[config.mk]
export PLATFORM = asap7
export DESIGN_NAME = edge_event_arbiter
export DESIGN_NICKNAME = d
export VERILOG_FILES = /design/src/rtl/edge_event_arbiter.sv
export SDC_FILE = /design/constraint.sdc
export NUM_CORES = 1
export LEC_CHECK = 0
export ABC_AREA = 0
export BUFFER_PORTS_ARGS = -buffer_cell BUFx2_ASAP7_75t_R
export CORE_MARGIN = 2
export CORE_UTILIZATION = 49
export CORNER = WC
export CTS_CLUSTER_SIZE = 16
export DETAILED_ROUTE_END_ITERATION = 8
export GPL_ROUTABILITY_DRIVEN = 1
export GPL_TIMING_DRIVEN = 0
export MAX_ROUTING_LAYER = M5
export PLACE_DENSITY = 0.78
export SYNTH_ARGS = -nofsm -noshare
export SYNTH_HDL_FRONTEND = slang
export SYNTH_SLANG_ARGS = --single-unit
[constraint.sdc]
# times in ps, capacitances in fF
create_clock -name clk -period 320 [get_ports clk]
set_input_delay 48 -clock clk [delete_from_list [all_inputs] [get_ports clk]]
set_output_delay 48 -clock clk [all_outputs]
set_load 2 [all_outputs]
[src/rtl/edge_event_arbiter.sv]
`default_nettype none
// ============================================================================
//  Module   : edge_event_arbiter
//  Purpose  : Detects rising edges on N synchronised level inputs, latches
//             each as a pending event and serves pending events one at a time
//             to a single consumer over valid/ready with round-robin priority.
//  Ports    : clk        - system clock, all state updates on posedge
//             reset      - synchronous active-high reset
//             level      - [N-1:0] per-channel level inputs (already synced)
//             ovf_clr    - clears the sticky overflow flags
//             out_ready  - consumer accepts the offered event
//             out_valid  - an event is being offered
//             out_id     - [IDW-1:0] channel index of the offered event
//             pending    - [N-1:0] per-channel pending-event flags
//             overflow   - [N-1:0] sticky: edge arrived while still pending
//  Revision : 1.0 - initial release
// ============================================================================
module edge_event_arbiter #(
  parameter int N   = 4,
  parameter int IDW = 2
) (
  input  logic           clk,
  input  logic           reset,
  input  logic [N-1:0]   level,
  input  logic           ovf_clr,
  input  logic           out_ready,
  output logic           out_valid,
  output logic [IDW-1:0] out_id,
  output logic [N-1:0]   pending,
  output logic [N-1:0]   overflow
);

  typedef enum logic [1:0] {
    DET_ZERO = 2'd0,
    DET_EDGE = 2'd1,
    DET_ONE  = 2'd2
  } det_state_t;

  typedef enum logic [0:0] {
    ARB_IDLE  = 1'b0,
    ARB_OFFER = 1'b1
  } arb_state_t;

  // --------------------------------------------------------------------------
  // Per-channel Moore edge detectors. The EDGE state lasts exactly one cycle,
  // so tick is a single-cycle strobe per rising edge.
  // --------------------------------------------------------------------------
  logic [N-1:0] tick;

  generate
    for (genvar gi = 0; gi < N; gi++) begin : g_det
      det_state_t det_q;
      det_state_t det_d;

      always_ff @(posedge clk) begin
        if (reset) begin
          det_q <= DET_ZERO;
        end else begin
          det_q <= det_d;
        end
      end

      always_comb begin
        det_d = DET_ZERO;
        case (det_q)
          DET_ZERO: det_d = level[gi] ? DET_EDGE : DET_ZERO;
          DET_EDGE: det_d = level[gi] ? DET_ONE  : DET_ZERO;
          DET_ONE:  det_d = level[gi] ? DET_ONE  : DET_ZERO;
          default:  det_d = DET_ZERO;
        endcase
      end

      assign tick[gi] = (det_q == DET_EDGE);
    end
  endgenerate

  // --------------------------------------------------------------------------
  // Arbiter state
  // --------------------------------------------------------------------------
  arb_state_t     arb_q, arb_d;
  logic [IDW-1:0] out_id_q, out_id_d;
  logic [IDW-1:0] ptr_q, ptr_d;
  logic [N-1:0]   pending_q, pending_d;
  logic [N-1:0]   overflow_q, overflow_d;

  // Handshake only counts while an event is actually offered.
  logic         hs;
  logic [N-1:0] hs_vec;

  assign hs = (arb_q == ARB_OFFER) && out_ready;

  generate
    for (genvar gi = 0; gi < N; gi++) begin : g_hs
      assign hs_vec[gi] = hs && (out_id_q == IDW'(gi));
    end
  endgenerate

  // A new tick always wins over the handshake clear, so an edge landing in
  // the handshake cycle re-arms the channel instead of being lost. Overflow
  // is only raised when the older event is not being consumed this cycle.
  always_comb begin
    pending_d  = tick | (pending_q & ~hs_vec);
    overflow_d = (tick & pending_q & ~hs_vec) | (overflow_q & ~{N{ovf_clr}});
  end

  // --------------------------------------------------------------------------
  // Round-robin search: first pending channel starting at ptr, wrapping at N.
  // The index carries one extra bit so ptr+k (< 2N) never overflows before
  // the modulo-N correction.
  // --------------------------------------------------------------------------
  logic [IDW:0]   idx;
  logic           sel_found;
  logic [IDW-1:0] sel_id;

  always_comb begin
    idx       = '0;
    sel_found = 1'b0;
    sel_id    = '0;
    for (int k = 0; k < N; k++) begin
      idx = {1'b0, ptr_q} + (IDW+1)'(k);
      if (idx >= (IDW+1)'(N)) begin
        idx = idx - (IDW+1)'(N);
      end
      if (!sel_found && pending_q[idx[IDW-1:0]]) begin
        sel_found = 1'b1;
        sel_id    = idx[IDW-1:0];
      end
    end
  end

  always_comb begin
    arb_d    = arb_q;
    out_id_d = out_id_q;
    ptr_d    = ptr_q;
    case (arb_q)
      ARB_IDLE: begin
        if (sel_found) begin
          arb_d    = ARB_OFFER;
          out_id_d = sel_id;
        end
      end
      ARB_OFFER: begin
        if (out_ready) begin
          arb_d = ARB_IDLE;
          ptr_d = (out_id_q == IDW'(N-1)) ? '0 : out_id_q + IDW'(1);
        end
      end
      default: arb_d = ARB_IDLE;
    endcase
  end

  always_ff @(posedge clk) begin
    if (reset) begin
      arb_q      <= ARB_IDLE;
      out_id_q   <= '0;
      ptr_q      <= '0;
      pending_q  <= '0;
      overflow_q <= '0;
    end else begin
      arb_q      <= arb_d;
      out_id_q   <= out_id_d;
      ptr_q      <= ptr_d;
      pending_q  <= pending_d;
      overflow_q <= overflow_d;
    end
  end

  assign out_valid = (arb_q == ARB_OFFER);
  assign out_id    = out_id_q;
  assign pending   = pending_q;
  assign overflow  = overflow_q;

endmodule
`default_nettype wire

==> metrics.csv, run 1 <==
metric;value;unit
cts-root-buf;BUFx2;
path_max_fanout;4;
synthFlopType;DFFHQNx1;
required;367;ps
grt_pass1_wl;429;um
worstRegToRegCells;6;
status;finished, violations left;
slew_violations;0;
synthArstFlopShare;0;%
io_pins;19;
core;27.15;sq um
globalRouteOverflowTotal;0;
clk_latency;70;ps
fp.dieW;9.397;um
grt_max_degree;13;
p_int;0.0001007;W
synth_fa_ha_area_share;0;%
clkSinkCount;21;
nNetsFinal;146;
cp-end-kind;flop;
ys_types;27;
dp_hpwl;197.4;um
fin_tns_setup;-11.46;ps
cts_buffer_depth;2;
antenna_cells;0;
initial_core_util;52.58;%
slew_headroom;71.94;%
post-place-ws;-22.32;ps
drt_iter0_markers;35;
fin_skew;8.300;ps
final_cell_area;17.73;sq um
syn_nets;117;
cts_tree;built;
die_h;9.397;um
viasPerCell;5.771;
worst_pin_slew;89.80;ps
yosys.area_share.simple;20.74;%
synth_cells;109;
start_kind;flop;
gp_congestion;0.5423;
max-cap-violations;0;
syn_area_per_cell;0.1310;sq um
synth_xor_area_share;5.618;%
hold_violations;0;
min_path_type;input port to flop;
htreeDepth;1;
seqPwrFrac;51.1;%
clk_pin_slew;59;ps
grt_pass1_vias;994;
swShare;26.38;%
ys_seq_area_share;42.90;%
combPwrFrac;22.4;%
synth-seq-cells;21;
period_share;102.5;%
critical_path_class;flop to flop;
synth_comb_area_leader;compound AO/OA/AOI/OAI gates;
wl;248;um
ir_drop;3.259;mV
synth_top_cell_by_area;DFFHQNx1;
dieArea;88.30;sq um
rows;19;
power.share.clock;26.5;%
hold_depth;2;
drc_errors;0;
drive_above_1_share;43.07;%
timing.final.ws_setup;-7.857;ps
violations;negative setup slack;
track_usage;4.778;%
synth_compound_area_share;20.84;%
wire_per_inst;1.417;um
power_switching;0.00003616;W
fillCellCount;153;
place_area;16.62;sq um
cts_made_buffers;3;
synth_area_leaders;DFFHQNx1, XOR2x2, AND3x1;
port_buffers;17;
p_leak;222.7;nW
area_growth;24.21;%
power_density;7731;mW/mm^2
fmax;3050;MHz
dr.pass1.iters;3;
drtAntennaViolNets;0;
rsz0062_at_grt;true;
netlist.area_leader.share;42.90;%
vias;1010;
worst_ep_arrival_time;375;ps
setup_violations;3;
yosysWarningCount;1;
fin_crit;327.9;ps
mappedNetlistArea;14.27;sq um
-- registers in the layout, summed over array words and instances, names as in the netlist --
name,count
g_det.det_q,8
overflow,4
pending,4
out_id,2
ptr_q,2
out_valid,1
-- layout by cell type, fill, tap and decap left out, types with 2 or more instances in the layout --
cell / n
OR2x2: 3
XOR2x2: 5
BUFx2: 30
AND2x2: 3
INVx1: 15
AO21x1: 7
OA21x2: 5
OR3x1: 3
NOR2x1: 2
NAND2x1: 5
OAI22x1: 2
DFFHQNx1: 20
INVx2: 3
OA211x2: 2
AND4x1: 6
AND3x1: 8
BUFx6f: 3
AOI21x1: 4
-- worst paths after layout --
check	startpoint	to	slack (ps)
hold reg to reg	g_det[1].det_q[1]	g_det[1].det_q[0]	92
setup reg to reg	pending[1]	out_id[1]	-8
hold / removal	reset	overflow[3]	4
setup / recovery	pending[1]	out_id[1]	-8
-- cells by family (layout without fill, tap and decap cells) --
family / Yosys count / in the layout
XOR/XNOR: 5 / 5
flip-flops: 21 / 21
AND/OR/NAND/NOR: 32 / 32
buffers and inverters: 25 / 53
AO/OA/AOI/OAI: 26 / 26
-- metrics by stage --
step | util (%) | instances | hold WS (ps) | power, W
finish | 65.31 | 175 | 3.724 | 0.0001371
global route | 65.31 | 175 | 2.058 | 0.0001411
CTS | 64.98 | 174 | 4.013 | 0.0001372
detailed placement | 61.22 | 164 | 79.68 | 0.0001013
global placement | 61.22 | 164 | 79.08 | 0.0001009
floorplan | - | 109 | 50.86 | 0.00009523
-- per-layer routing --
layer	GRT usage [%]	up-vias	wire (um)
M5	1.906	0	18
M3	7.101	58	112
M1	-	421	-
M6	-	0	0
M4	1.653	15	22
M7	-	-	0
M2	7.295	516	94
-- power groups by stage --
stage | Combinational [W] | Sequential [W] | Clock [W]
after global routing | 0.0000322 | 0.0000705 | 0.0000383
after global placement | 0.0000278 | 0.0000731 | 0
after floorplan | 0.0000227 | 0.0000726 | 0
final | 0.0000307 | 0.0000701 | 0.0000363
after detailed placement | 0.0000281 | 0.0000732 | 0
after CTS | 0.0000305 | 0.0000701 | 0.0000365
-- cell usage after synthesis (all sizes together), types with 2 or more instances --
cell type,instances
OR2,3
OA211,2
BUF,6
AO21,7
OAI22,2
AOI21,4
NAND2,6
DFFHQN,21
AND3,8
OR3,3
AND4,6
NOR2,2
XOR2,5
OA21,5
INV,19
AND2,3
-- cell type report --
class	instances	area [sq um]	share of cell area, %
buffer	5	0.4374	2.467
clock buffer	4	0.4228	2.385
inverter	19	0.9185	5.181
multi-input combinational	63	6.736	37.99
sequential	21	6.138	34.62
tap	38	1.108	6.250
timing repair buffer	25	1.968	11.10
-- what timing repair did --
action,4_1_cts,5_1_grt
setup endpoints to repair,3,3
hold buffers,4,0
hold endpoints to repair,8,0
pin swaps,6,0
resized for setup,2,1
gates cloned,0,0
setup buffers,3,1
-- critical path, stage by stage, from the launching register on --
cell and delay [ps]:
DFFHQNx2 119, BUFx6f 41, INVx4 12, AND3x1 35, AO21x1 23, AO221x1 36
AO32x1 37
No activity file was read; power rests on OpenSTA's default activity.
==> run 2: changes to the inputs <==
--- a/config.mk
+++ b/config.mk
@@ -16,6 +16,7 @@
 export GPL_TIMING_DRIVEN = 0
 export MAX_ROUTING_LAYER = M5
 export PLACE_DENSITY = 0.78
+export SKIP_LAST_GASP = 1
 export SYNTH_ARGS = -nofsm -noshare
 export SYNTH_HDL_FRONTEND = slang
 export SYNTH_SLANG_ARGS = --single-unit
==> metrics.csv, run 2 (synthesis results as in run 1) <==
metric;value;unit
cts-root-buf;BUFx2;
io_pins;19;
track_usage;4.778;%
clk_latency;70;ps
rsz0062_at_grt;true;
grt_max_degree;13;
htreeDepth;1;
worst_pin_slew;89.80;ps
fillCellCount;152;
die_h;9.397;um
path_max_fanout;4;
wl;248;um
endpoint;out_id[1];
dp_hpwl;197.4;um
final_cell_mix;BUFx2, DFFHQNx1, INVx1, AND3x1, AO21x1;
initial_core_util;52.58;%
slew_headroom;71.94;%
layout_commonest_cell;BUFx2;
fmax;3045;MHz
drt_iter0_markers;35;
required;367;ps
drive_above_1_share;43.07;%
worst_ep_arrival_time;376;ps
layout.area.seq;6.138;sq um
clkSinkCount;21;
r2r_slack;-8;ps
cts_tree;built;
final_cells;175;
antenna_cells;0;
vias;1010;
rr_endpoint;out_id[1];
rows;19;
violations;negative setup slack;
fp.dieW;9.397;um
setup_violations;3;
multi_input_area;6.736;sq um
timing.final.ws_setup;-8.461;ps
slew_violations;0;
period_share;102.6;%
area_growth;24.10;%
gp_congestion;0.5423;
fin_crit;328.5;ps
cts_buffer_depth;2;
power_switching;0.00003612;W
start_kind;flop;
cts_made_buffers;3;
regMostFlops;g_det.det_q;
r2r-start;pending[1];
ir_drop;3.215;mV
globalRouteOverflowTotal;0;
max-cap-violations;0;
dieArea;88.30;sq um
min_path_type;input port to flop;
viasPerCell;5.771;
seqPwrFrac;51.2;%
dp.cells;164;
place_area;16.62;sq um
p_leak;222.0;nW
power.share.clock;26.5;%
wire_per_inst;1.417;um
startpoint;pending[1];
status;finished, violations left;
hold_violations;0;
port_buffers;17;
drtAntennaViolNets;0;
final_cell_area;17.71;sq um
core;27.15;sq um
power_density;7734;mW/mm^2
grt_pass1_wl;429;um
clk_pin_slew;59;ps
fin_skew;8.300;ps
dr.pass1.iters;3;
drc_errors;0;
critical_path_class;flop to flop;
cp-end-kind;flop;
p_int;0.0001007;W
grt_pass1_vias;994;
nNetsFinal;146;
combPwrFrac;22.3;%
worstRegToRegCells;6;
swShare;26.36;%
largest_reg_flops;8;
fin_tns_setup;-13.04;ps
-- run 2: changes by cell type in the layout (fill, tap and decap cells not counted) --
cell / previous run / this run
INVx4: 1 / 0
INVx3: 0 / 1
-- run 2: layout make-up --
class	count	share of cell area, %
Multi-Input combinational cell	63	38.02
Sequential cell	21	34.65
Clock buffer	4	2.387
Tap cell	38	6.255
Inverter	19	5.103
Timing Repair Buffer	25	11.11
Buffer	5	2.469
-- run 2: worst max-delay path: stages (launching register included) --
cell and delay (ps):
DFFHQNx2 119, BUFx6f 40, INVx3 13, AND3x1 35, AO21x1 23, AO221x1 36, AO32x1 37
-- run 2: metal layers --
metal / part of all wire, % / routed length (um) / global-route usage (%)
M7: 0 / 0 / -
M4: 8.9 / 22 / 1.653
M5: 7.3 / 18 / 1.906
M3: 45 / 112 / 7.101
M2: 38 / 94 / 7.295
M6: 0 / 0 / -
-- run 2: what timing repair did --
action | in CTS | in global routing
pin swaps | 6 | 0
setup endpoints to repair | 3 | 3
endpoints found under the hold margin | 8 | 0
hold buffers | 4 | 0
setup buffers | 3 | 1
gates resized for setup | 2 | 0
-- run 2: worst min-delay path by stage --
| stage | depth (start not counted) | start | slack [ps] | to |
|---|---|---|---|---|
| detailed placement | 2 | level[2] | 80 | g_det[2].det_q[1] |
| floorplan | 1 | level[0] | 51 | g_det[0].det_q[1] |
| global placement | 2 | level[1] | 79 | g_det[1].det_q[1] |
| global route | 2 | reset | 2 | pending[1] |
| CTS | 2 | reset | 4 | overflow[3] |
| finish | 2 | reset | 4 | overflow[3] |
-- run 2: power groups by stage --
stage,Sequential [W],Clock [W],Combinational [W]
final,0.0000701,0.0000363,0.0000306
after global routing,0.0000705,0.0000383,0.0000321
after CTS,0.0000701,0.0000365,0.0000305
after detailed placement,0.0000732,0,0.0000281
after global placement,0.0000731,0,0.0000278
after floorplan,0.0000726,0,0.0000227
-- run 2: metrics by stage --
step	hold slack [ps]	utilization (%)	worst slack (ps)	total power, W
after floorplan	50.86	-	-6.651	0.00009523
after global placement	79.08	61.22	-21.05	0.0001009
after detailed placement	79.68	61.22	-22.32	0.0001013
after CTS	4.013	64.98	-7.064	0.0001372
after global routing	2.058	65.25	-19.31	0.0001410
final	3.724	65.25	-8.461	0.0001370
==> run 3: changes to the inputs <==
--- a/config.mk
+++ b/config.mk
@@ -8,14 +8,14 @@
 export ABC_AREA = 0
 export BUFFER_PORTS_ARGS = -buffer_cell BUFx2_ASAP7_75t_R
 export CORE_MARGIN = 2
-export CORE_UTILIZATION = 49
+export CORE_UTILIZATION = 55
 export CORNER = WC
 export CTS_CLUSTER_SIZE = 16
 export DETAILED_ROUTE_END_ITERATION = 8
 export GPL_ROUTABILITY_DRIVEN = 1
 export GPL_TIMING_DRIVEN = 0
 export MAX_ROUTING_LAYER = M5
-export PLACE_DENSITY = 0.78
+export PLACE_DENSITY = 0.83
 export SKIP_LAST_GASP = 1
 export SYNTH_ARGS = -nofsm -noshare
 export SYNTH_HDL_FRONTEND = slang
==> constraint.sdc (replaced) <==
# times in ps, capacitances in fF
create_clock -name clk -period 400 [get_ports clk]
set_input_delay 60 -clock clk [delete_from_list [all_inputs] [get_ports clk]]
set_output_delay 60 -clock clk [all_outputs]
set_load 2 [all_outputs]
==> metrics.csv, run 3 (synthesis results as in run 1) <==
metric;value;unit
min_path_type;input port to flop;
clk_latency;70;ps
nNetsFinal;139;
required;458;ps
drc_errors;0;
fp.dieW;9.094;um
grt_pass1_vias;917;
initial_core_util;58.48;%
rows;18;
cts-resized-gates;0;
fin_tns_setup;0;ps
wl;238;um
power_density;6011;mW/mm^2
port_buffers;17;
post-place-ws;51.53;ps
p_leak;207.3;nW
gp_congestion;0.5490;
period_share;88.13;%
cp-end-kind;flop;
largest_reg_flops;8;
drive_above_1_share;39.23;%
wire_per_inst;1.434;um
status;complete, no violations;
htreeDepth;1;
timing.final.ws_setup;47.49;ps
path_max_fanout;7;
dr.pass1.iters;3;
area_growth;18.08;%
clkSinkCount;21;
cts-root-buf;BUFx2;
vias;979;
grt_pass1_wl;400;um
drt_iter0_markers;18;
antenna_cells;0;
worst_pin_slew;105.4;ps
fmax;2837;MHz
ir_drop;2.553;mV
io_pins;19;
slew_violations;0;
hold_ws;7.055;ps
track_usage;4.990;%
layout_commonest_cell;BUFx2;
start_kind;flop;
core;24.41;sq um
cts_made_buffers;3;
post-cts-setup-buffer-count;0;
critical_path_class;flop to flop;
drtAntennaViolNets;0;
fin_crit;352.5;ps
slew_headroom;67.06;%
cts_tree;built;
setup_violations;0;
fin_skew;5.692;ps
dieArea;82.70;sq um
cts_hold_buf;0;
globalRouteOverflowTotal;0;
grt_max_degree;12;
clk_pin_slew;53;ps
die_h;9.094;um
rsz0062_at_grt;false;
viasPerCell;5.898;
worst_ep_arrival_time;410;ps
max-cap-violations;0;
regMostFlops;g_det.det_q;
hold_violations;0;
dp_hpwl;195.3;um
final_cell_mix;BUFx2, DFFHQNx1, INVx1, AND3x1, AO21x1;
cts_buffer_depth;2;
## run 3: worst paths after layout
check	start	to	slack (ps)	cells past startpoint
max	pending[1]	out_id[1]	47	6
min	level[2]	g_det[2].det_q[1]	7	2
max reg2reg	pending[1]	out_id[1]	47	6
min reg2reg	g_det[1].det_q[0]	g_det[1].det_q[0]	95	1
## run 3: layout make-up
cell class                 count  area (sq um)
sequential                    21         6.124
multi-input combinational     63         6.736
inverter                      19        0.8894
fill                         132         7.552
buffer                         6        0.5249
clock buffer                   4        0.2916
tap                           36         1.050
timing repair buffer          17         1.239
## run 3: routing by layer
layer	wire length (um)	GRT usage (%)	part of all wire (%)
M5	19	2.169	8.0
M6	0	-	0
M7	0	-	0
M2	90	8.092	38
M3	108	6.897	45
M4	20	1.682	8.4
## run 3: worst max-delay path: stages (launching register included)
cell and delay (ps):
DFFHQNx1 127, NAND2x2 36, OR3x1 39, AO21x1 31
AND4x1 44, AO32x1 38, BUFx3 25
## run 3: power by group
part           internal, W  leakage, nW  switching (W)
clock           0.00000794         3.77      0.0000143
sequential       0.0000528         56.1     0.00000366
combinational    0.0000123          147      0.0000101
total            0.0000730          207      0.0000281
## run 3: through the flow
step	total power, W	utilization, %	std cells	area, sq um
2_1_floorplan	0.00007621	-	109	14.27
3_3_place_gp	0.00008070	67.86	162	16.56
3_5_place_dp	0.00008109	67.86	162	16.56
4_1_cts	0.0001013	69.06	166	16.85
5_1_grt	0.0001042	69.06	166	16.85
6_report	0.0001013	69.06	166	16.85
